$ cat config.mk
export PLATFORM = asap7
export DESIGN_NAME = varint_deser_rd_flat
export DESIGN_NICKNAME = d
export VERILOG_FILES = /design/src/rtl/pb_pkg.sv /design/src/rtl/varint_deser_rd_if.sv /design/src/rtl/varint_deser.sv /design/src/rtl/varint_deser_rd.sv /design/src/flat_wrapper.sv
export SDC_FILE = /design/constraint.sdc
export NUM_CORES = 2
export LEC_CHECK = 0
export BUFFER_PORTS_ARGS = -buffer_cell BUFx2_ASAP7_75t_R
export CORE_MARGIN = 1.5
export CORE_UTILIZATION = 60
export CORNER = BC
export DETAILED_ROUTE_END_ITERATION = 8
export PLACE_DENSITY_LB_ADDON = 0.05
export SLEW_MARGIN = 15
export SYNTH_ARGS = -nofsm -noshare
export SYNTH_HDL_FRONTEND = slang
export SYNTH_HIERARCHICAL = 1
export SYNTH_MINIMUM_KEEP_SIZE = 0
export SYNTH_SLANG_ARGS = --single-unit
$ cat constraint.sdc
# times in ps, capacitances in fF
create_clock -name clk -period 480 [get_ports clk]
set_clock_uncertainty 10 [all_clocks]
set_input_delay 120 -clock clk [delete_from_list [all_inputs] [get_ports clk]]
set_output_delay 120 -clock clk [all_outputs]
set_load 2 [all_outputs]
$ cat src/rtl/pb_pkg.sv
// Shared protobuf field-type constants and the varint read FSM state type.
package pb_pkg;

  localparam int MAX_VARINT_BYTES = 10;

  localparam logic [4:0] FT_SINT32 = 5'd17;
  localparam logic [4:0] FT_SINT64 = 5'd18;

  typedef enum logic [2:0] {
    IDLE,
    WAIT1,
    REQ2,
    WAIT2,
    FIN,
    HOLD
  } state_t;

  // Field types whose decoded value is truncated to 32 bits without zigzag.
  function automatic logic is_32bit_type(input logic [4:0] ft);
    return (ft == 5'd2) || (ft == 5'd5) || (ft == 5'd7) ||
           (ft == 5'd13) || (ft == 5'd15);
  endfunction

endpackage

$ cat src/rtl/varint_deser_rd_if.sv
// 8-lane DRAM read port used by the varint reader.
interface varint_deser_rd_if;

  logic [7:0]       dram_en;
  logic [7:0][63:0] dram_addr;
  logic             dram_rdwr;
  logic [7:0][7:0]  dram_rdata;

  modport master (
    output dram_en,
    output dram_addr,
    output dram_rdwr,
    input  dram_rdata
  );

  modport slave (
    input  dram_en,
    input  dram_addr,
    input  dram_rdwr,
    output dram_rdata
  );

endinterface

$ cat src/rtl/varint_deser.sv
// Combinational varint decoder: up to 10 bytes in, raw value, length and
// malformed flag out.
module varint_deser
  import pb_pkg::*;
(
  input  logic [MAX_VARINT_BYTES-1:0][7:0] bytes,
  output logic [63:0]                      raw,
  output logic [3:0]                       len,
  output logic                             err
);

  logic found;

  // Byte 9 shifted by 63 keeps only its bit 0; the rest falls off the top.
  always_comb begin
    raw   = '0;
    len   = 4'(MAX_VARINT_BYTES);
    err   = 1'b1;
    found = 1'b0;
    for (int k = 0; k < MAX_VARINT_BYTES; k++) begin
      if (!found) begin
        raw = raw | (64'(bytes[k][6:0]) << (7 * k));
        if (!bytes[k][7]) begin
          found = 1'b1;
          len   = 4'(k + 1);
          err   = 1'b0;
        end
      end
    end
  end

endmodule

$ cat src/rtl/varint_deser_rd.sv
// Reads one protobuf varint from DRAM (one 8-lane read, plus a 2-lane read
// when needed), decodes it per field type and pulses done.
module varint_deser_rd
  import pb_pkg::*;
#(
  parameter int RD_LAT = 20
) (
  input  logic                     clk,
  input  logic                     reset,
  input  logic                     en,
  input  logic [63:0]              src_addr,
  input  logic [4:0]               field_type,
  varint_deser_rd_if.master        dram,
  output logic [63:0]              value,
  output logic [3:0]               bytes_read,
  output logic                     error,
  output logic                     done
);

  localparam int CNT_W = $clog2(RD_LAT + 2) + 1;
  // The second read is given one extra counter step so done lands at
  // 2*RD_LAT+4 while the first read lands at RD_LAT+2.
  localparam logic [CNT_W-1:0] LAT1 = CNT_W'(RD_LAT - 1);
  localparam logic [CNT_W-1:0] LAT2 = CNT_W'(RD_LAT);

  state_t                                 state, state_nx;
  logic [CNT_W-1:0]                       cnt;
  logic [MAX_VARINT_BYTES-1:0][7:0]       byte_buf;
  logic                                   issue1, issue2, cap1, cap2, fin;
  logic                                   term_in_first;

  logic [63:0] raw;
  logic [3:0]  len;
  logic        err;
  logic [63:0] zz64;
  logic [31:0] zz32;
  logic [63:0] dec;

  varint_deser u_deser (
    .bytes (byte_buf),
    .raw   (raw),
    .len   (len),
    .err   (err)
  );

  always_comb begin
    term_in_first = 1'b0;
    for (int i = 0; i < 8; i++) begin
      if (!dram.dram_rdata[i][7]) term_in_first = 1'b1;
    end
  end

  always_comb begin
    state_nx = state;
    issue1   = 1'b0;
    issue2   = 1'b0;
    cap1     = 1'b0;
    cap2     = 1'b0;
    fin      = 1'b0;
    if (!en && state != IDLE) begin
      state_nx = IDLE;
    end else begin
      case (state)
        IDLE: begin
          if (en) begin
            issue1   = 1'b1;
            state_nx = WAIT1;
          end
        end
        WAIT1: begin
          if (cnt == LAT1) begin
            cap1     = 1'b1;
            state_nx = term_in_first ? FIN : REQ2;
          end
        end
        REQ2: begin
          issue2   = 1'b1;
          state_nx = WAIT2;
        end
        WAIT2: begin
          if (cnt == LAT2) begin
            cap2     = 1'b1;
            state_nx = FIN;
          end
        end
        FIN: begin
          fin      = 1'b1;
          state_nx = HOLD;
        end
        HOLD:    state_nx = HOLD;
        default: state_nx = IDLE;
      endcase
    end
  end

  always_ff @(posedge clk) begin
    if (reset) state <= IDLE;
    else       state <= state_nx;
  end

  always_comb begin
    zz64 = (raw >> 1) ^ (-(raw & 64'd1));
    zz32 = (raw[31:0] >> 1) ^ (-(raw[31:0] & 32'd1));
    if (field_type == FT_SINT64)      dec = zz64;
    else if (field_type == FT_SINT32) dec = {32'd0, zz32};
    else if (is_32bit_type(field_type)) dec = {32'd0, raw[31:0]};
    else                              dec = raw;
  end

  always_ff @(posedge clk) begin
    if (reset) begin
      dram.dram_en   <= '0;
      dram.dram_addr <= '0;
      dram.dram_rdwr <= 1'b0;
      cnt            <= '0;
      byte_buf       <= '0;
      value          <= '0;
      bytes_read     <= '0;
      error          <= 1'b0;
      done           <= 1'b0;
    end else begin
      done           <= fin;
      dram.dram_rdwr <= issue1 | issue2;
      dram.dram_en   <= issue1 ? 8'hFF : (issue2 ? 8'h03 : 8'h00);

      if (issue1) begin
        for (int i = 0; i < 8; i++) dram.dram_addr[i] <= src_addr + 64'(i);
        value          <= '0;
        bytes_read     <= '0;
        error          <= 1'b0;
        byte_buf[9:8]  <= '0;
      end else if (issue2) begin
        dram.dram_addr    <= '0;
        dram.dram_addr[0] <= src_addr + 64'd8;
        dram.dram_addr[1] <= src_addr + 64'd9;
      end

      if (issue1 || issue2)                cnt <= '0;
      else if (state == WAIT1 || state == WAIT2) cnt <= cnt + 1'b1;

      if (cap1) byte_buf[7:0] <= dram.dram_rdata;
      if (cap2) byte_buf[9:8] <= dram.dram_rdata[1:0];

      if (fin) begin
        value      <= dec;
        bytes_read <= len;
        error      <= err;
      end
    end
  end

endmodule
$ cat src/flat_wrapper.sv
// flat-port wrapper written by rule: the top's interface ports become plain ports
module varint_deser_rd_flat import pb_pkg::*;
#(
  parameter int RD_LAT = 20
)
  (clk, reset, en, src_addr, field_type, value, bytes_read, error, done, dram_dram_en, dram_dram_addr, dram_dram_rdwr, dram_dram_rdata);
  varint_deser_rd_if dram_i ();
  input  logic clk;
  input  logic reset;
  input  logic en;
  input  logic [63:0] src_addr;
  input  logic [4:0] field_type;
  output logic [63:0] value;
  output logic [3:0] bytes_read;
  output logic error;
  output logic done;
  output wire logic [$bits(dram_i.dram_en)-1:0] dram_dram_en;
  output wire logic [$bits(dram_i.dram_addr)-1:0] dram_dram_addr;
  output wire logic [$bits(dram_i.dram_rdwr)-1:0] dram_dram_rdwr;
  input wire logic [$bits(dram_i.dram_rdata)-1:0] dram_dram_rdata;
  assign dram_dram_en = dram_i.dram_en;
  assign dram_dram_addr = dram_i.dram_addr;
  assign dram_dram_rdwr = dram_i.dram_rdwr;
  assign dram_i.dram_rdata = dram_dram_rdata;
  varint_deser_rd #(.RD_LAT(RD_LAT)) u_core (.clk(clk), .reset(reset), .en(en), .src_addr(src_addr), .field_type(field_type), .dram(dram_i), .value(value), .bytes_read(bytes_read), .error(error), .done(done));
endmodule
# Word level (Yosys, flattened, before mapping)
# Index checks and enable logic that the tools add are counted.
[word_totals]
output_inout_bits = 591
wordCells = 189
reg_bits = 680
in_bits = 136
[op_classes]
n_eq_ne = 17
add_sub_neg = 12
n_mux = 105
n_reduce_logical = 17
bitwise_logic = 12
[ops]
columns = ["cell", "count"]
rows = [
  ["$mux 512", 2],
  ["$mux 64", 12],
  ["$add 64x3->64 const B", 4],
  ["$add 64x2->64 const B", 2],
  ["$add 64x4->64 const B", 2],
  ["$mux 4", 21],
  ["$add 64x1->64 const B", 1],
  ["$neg 1->64", 1],
  ["$or 64x28->64", 1],
  ["$or 64x35->64", 1],
  ["$or 64x42->64", 1],
  ["$or 64x49->64", 1],
  ["$or 64x56->64", 1],
  ["$or 64x63->64", 1],
  ["$or 64x64->64", 1],
  ["$xor 63x64->64", 1],
  ["$mux 1", 59],
  ["$mux 16", 2],
  ["$neg 1->32", 1],
  ["$xor 31x32->32", 1],
  ["$mux 21", 1],
  ["$or 14x21->21", 1],
  ["$pmux 3 s5", 1],
  ["$mux 14", 1],
  ["24 further kinds", 43],
]

# Logic depth before layout (Yosys ltp)
[logic_depth]
word_depth = 23
mapped_depth = 12
mapped_depth_nobuf = 9

# Cells and area by module
# Netlist, hierarchy kept.
[modules_own_cells]
columns = ["mod", "area_per_inst_um2", "seq_area_each_um2", "cells_per_inst", "n_inst"]
rows = [
  ["varint_deser_rd", 519.908, 194.497, 4119, 1],
  ["varint_deser", 8.252, 0.000, 90, 1],
]

# Worst setup path before layout
# No wires, ideal clock.
[synth_timing]
path_type = "input to register"
start = "in en"
end = "reg u_core/dram.dram_addr[126] (netlist name)"
required_time_ps = 455.3
path_slack_ps = 106.5
arrival_time_ps = 348.8
n_path_buf = 3
stages = 12
setup_ps = 14.7
cell_sequence = "BUFx2 > AND4x1 > INVx1 > BUFx2 > FAx1 > INVx1 > BUFx2 > AND3x1 > AND3x1 > AND3x1 > XNOR2x2 > AOI21x1"
[synth_via]
elab_chain_cells = 4
word_cells_on_any_way = 8
classes_between = "5 x mux; 3 x reduce/logical"
[synth_lines]
columns = ["element", "line_no", "rtl"]
rows = [
  ["from (decl)", "flat_wrapper.sv:10", "input logic en;"],
  ["$mux 1 / $logic_not 1->1 (equally long branches)", "varint_deser_rd.sv:65, varint_deser_rd.sv:60", ""],
  ["$mux 1 / $logic_and 1x1->1 (equally long branches)", "varint_deser_rd.sv:63, varint_deser_rd.sv:60", ""],
  ["$mux 1", "varint_deser_rd.sv:60", "if (!en && state != IDLE) begin"],
  ["$mux 512 / $reduce_bool 2->1 (equally long branches)", "--", ""],
]
# Several ways; a longest one is shown, not always the timed one.
# A chain may end at the register's enable or synchronous reset.

# Final worst setup path
[layout_timing]
start = "in src_addr[10]"
end = "reg u_core/dram.dram_addr[180] (netlist name)"
[layout_via]
elab_chain_cells = 2
[layout_lines]
columns = ["element", "line_no", "rtl"]
rows = [
  ["from (decl)", "flat_wrapper.sv:11", "input logic [63:0] src_addr;"],
  ["$add 64x2->64", "varint_deser_rd.sv:127", "for (int i = 0; i < 8; i++) dram.dram_addr[i] <= src_addr + 64'(i);"],
  ["$mux 512", "varint_deser_rd.sv:126", "if (issue1) begin"],
]
# No other way between the ends.

==> results.toml <==
[run_status]
status = "finished, final reports clean"

[detailed_routing]
wl_mm = 19.1
wl_m4_mm = 3.31
wl_m2_mm = 5.48
via_per_inst = 8.84
drc_errors = 0
drtIter0Drc = 1354
route.m3.wl_mm = 8.65
avgRoutedWirePerCell_um = 3.88
firstDrtPassIters = 5
ant_nets = 0
vias = 43400

[yosys]
synthesis.area_per_instance_um2 = 0.125
syn_inst = 4179
syn_nets = 4316
synthesis.area_um2 = 524
ys_warn_count = 34

[cts]
htreeDepth = 2
cts_resized = 0
postCtsSetupRepairBufs = 0
numCtsBuffers = 36
clkTransAtPathRegs_ps = 18
root_buffer = "BUFx8"
cts_tree = "done"
cts_max_path_buffers = 3
clk_latency_ps = 75
clock_sinks = 661
hold_buffers = 0

[sta]
holdWs_ps = 25.5
setup_tns_ps = 0
min_period_ps = 349
hold_violations = 0
rsz0062_at_grt = "false"
tightest_slew_ps = 222
setup_viol = 0
fmax_mhz = 2860
finalCritPeriodShare_pct = 72.8
slew_violations = 0
maxSlewHeadroom_pct = 30.6

[place]
place_congestion = 0.743
dpl_cell_area_um2 = 562
portBuffers = 726
hpwlAfterDp_mm = 14.2

[hold_path]
hold_depth = 1
holdPathEnd = "u_core/dram.dram_addr[325]$_SDFFE_PP0P_"
hp-start = "u_core/dram.dram_addr[325]$_SDFFE_PP0P_"
hold_path_class = "flip-flop to flip-flop"

[global_routing]
grt_max_degree = 119
grt_usage_pct = 20.3
grt_pass1_wl_mm = 25.5
grt_pass1_vias = 35400
overflow = 0

[power]
p_leak_nw = 381
ir_drop_mv = 3.95
power_density_mw_per_mm2 = 8120
power_mw = 4.69

[floorplan]
core_um2 = 869
start_util_pct = 60.3
rows = 109
die_h_um = 32.6
die_width_um = 32.6
die_area_mm2 = 0.00106
top_level_ports = 727

[finish]
layout-drive-gt1-share_pct = 37.8
synthToLayoutAreaGrowth_pct = 10.1
fillers = 4953
stdcell_area_um2 = 577
layout_common_cells = "INVx1, BUFx2, DFFHQNx1, AO32x1, NAND2x1"
antenna_cells = 0
mostFrequentLayoutCell = "INVx1"
nets = 4750

[setup_path]
start_kind = "input pin"
cp-end-kind = "flip-flop"
slowest_delay_ps = 58
r2r-start = "u_core/state[0]$_SDFFE_PP0P_"
crit_start = "src_addr[10]"
cp_data_required_time_ps = 527
rrSetupSlack_ps = 148
cp_common_cell = "AND4x1"
r2r_cells = 6
cp_max_fo = 10
timing.rr.end = "u_core/dram.dram_addr[445]$_SDFFE_PP0P_"
worstSetupPathType = "input pin to flip-flop"
cp_slowest_cell = "AND4x1"
critPathArrivalTime_ps = 397
path_cells = "BUFx2 -> BUFx3 -> AND4x1 -> AND3x1 -> AND4x1 -> XNOR2x2 -> AO21x1 -> OAI22x1"

[run]
max_cap_violations = 0
[metrics by stage]
stage / setup slack (ps) / instances / utilization, %
2_1_floorplan: 106 / 4179 / -
3_3_place_gp: 77.1 / 4848 / 64.7
3_5_place_dp: 75.3 / 4848 / 64.7
4_1_cts: 148 / 4910 / 66.4
5_1_grt: 144 / 4910 / 66.4
6_report: 131 / 4910 / 66.4
[worst max-delay path: cells and delay by family]
family          cells  cell delay, ps
simple gates        3             158
compound gates      2              28
buf+inv             2              50
xor+xnor            1              31
[how the worst max path moves through the flow]
stage | end | slack [ps]
final | u_core/dram.dram_addr[180]$_SDFFE_PP0P_ | 131
after floorplan | u_core/dram.dram_addr[126]$_SDFFE_PP0P_ | 106
after detailed placement | u_core/dram.dram_addr[443]$_SDFFE_PP0P_ | 75
after CTS | u_core/dram.dram_addr[180]$_SDFFE_PP0P_ | 148
after global routing | u_core/dram.dram_addr[57]$_SDFFE_PP0P_ | 144
after global placement | u_core/dram.dram_addr[443]$_SDFFE_PP0P_ | 77
[metal layers]
layer  GRT usage, %  share of wire, %  vias up
M7            0.390              0.22        -
M6            0.260              0.43       16
M5             8.83               7.9       92
M4             10.7                17     1158
M3             39.6                45     4955
M2             40.3                29    22500
M1                -                 -    14700
[final cells by class]
type                            instances  area, um^2  share of cell area, %
Clock buffer                           54        13.8                   2.39
Inverter                              745        32.7                   5.66
Tap cell                              273        7.96                   1.38
Clock inverter                          8       0.962                  0.167
Multi-Input combinational cell       2376         269                   46.6
Sequential cell                       661         193                   33.4
Timing Repair Buffer                  793        59.8                   10.4
[sequential cells by signal, summed over array words and instances, names as in the netlist]
| name | flops |
|---|---|
| u_core/value | 64 |
| u_core/done | 1 |
| u_core/dram.dram_en | 2 |
| u_core/dram.dram_addr | 506 |
| u_core/bytes_read | 4 |
| u_core/byte_buf | 74 |
| u_core/state | 3 |
| u_core/cnt | 6 |
| u_core/error | 1 |
[power by group]
part / internal, mW / switching, mW / total, mW / leakage [nW]
logic: 0.355 / 0.495 / 0.849 / 259
clock network: 0.805 / 0.773 / 1.58 / 14.1
registers: 2.22 / 0.0396 / 2.26 / 108
total: 3.38 / 1.31 / 4.69 / 381
No activity file was read; power rests on OpenSTA's default activity.
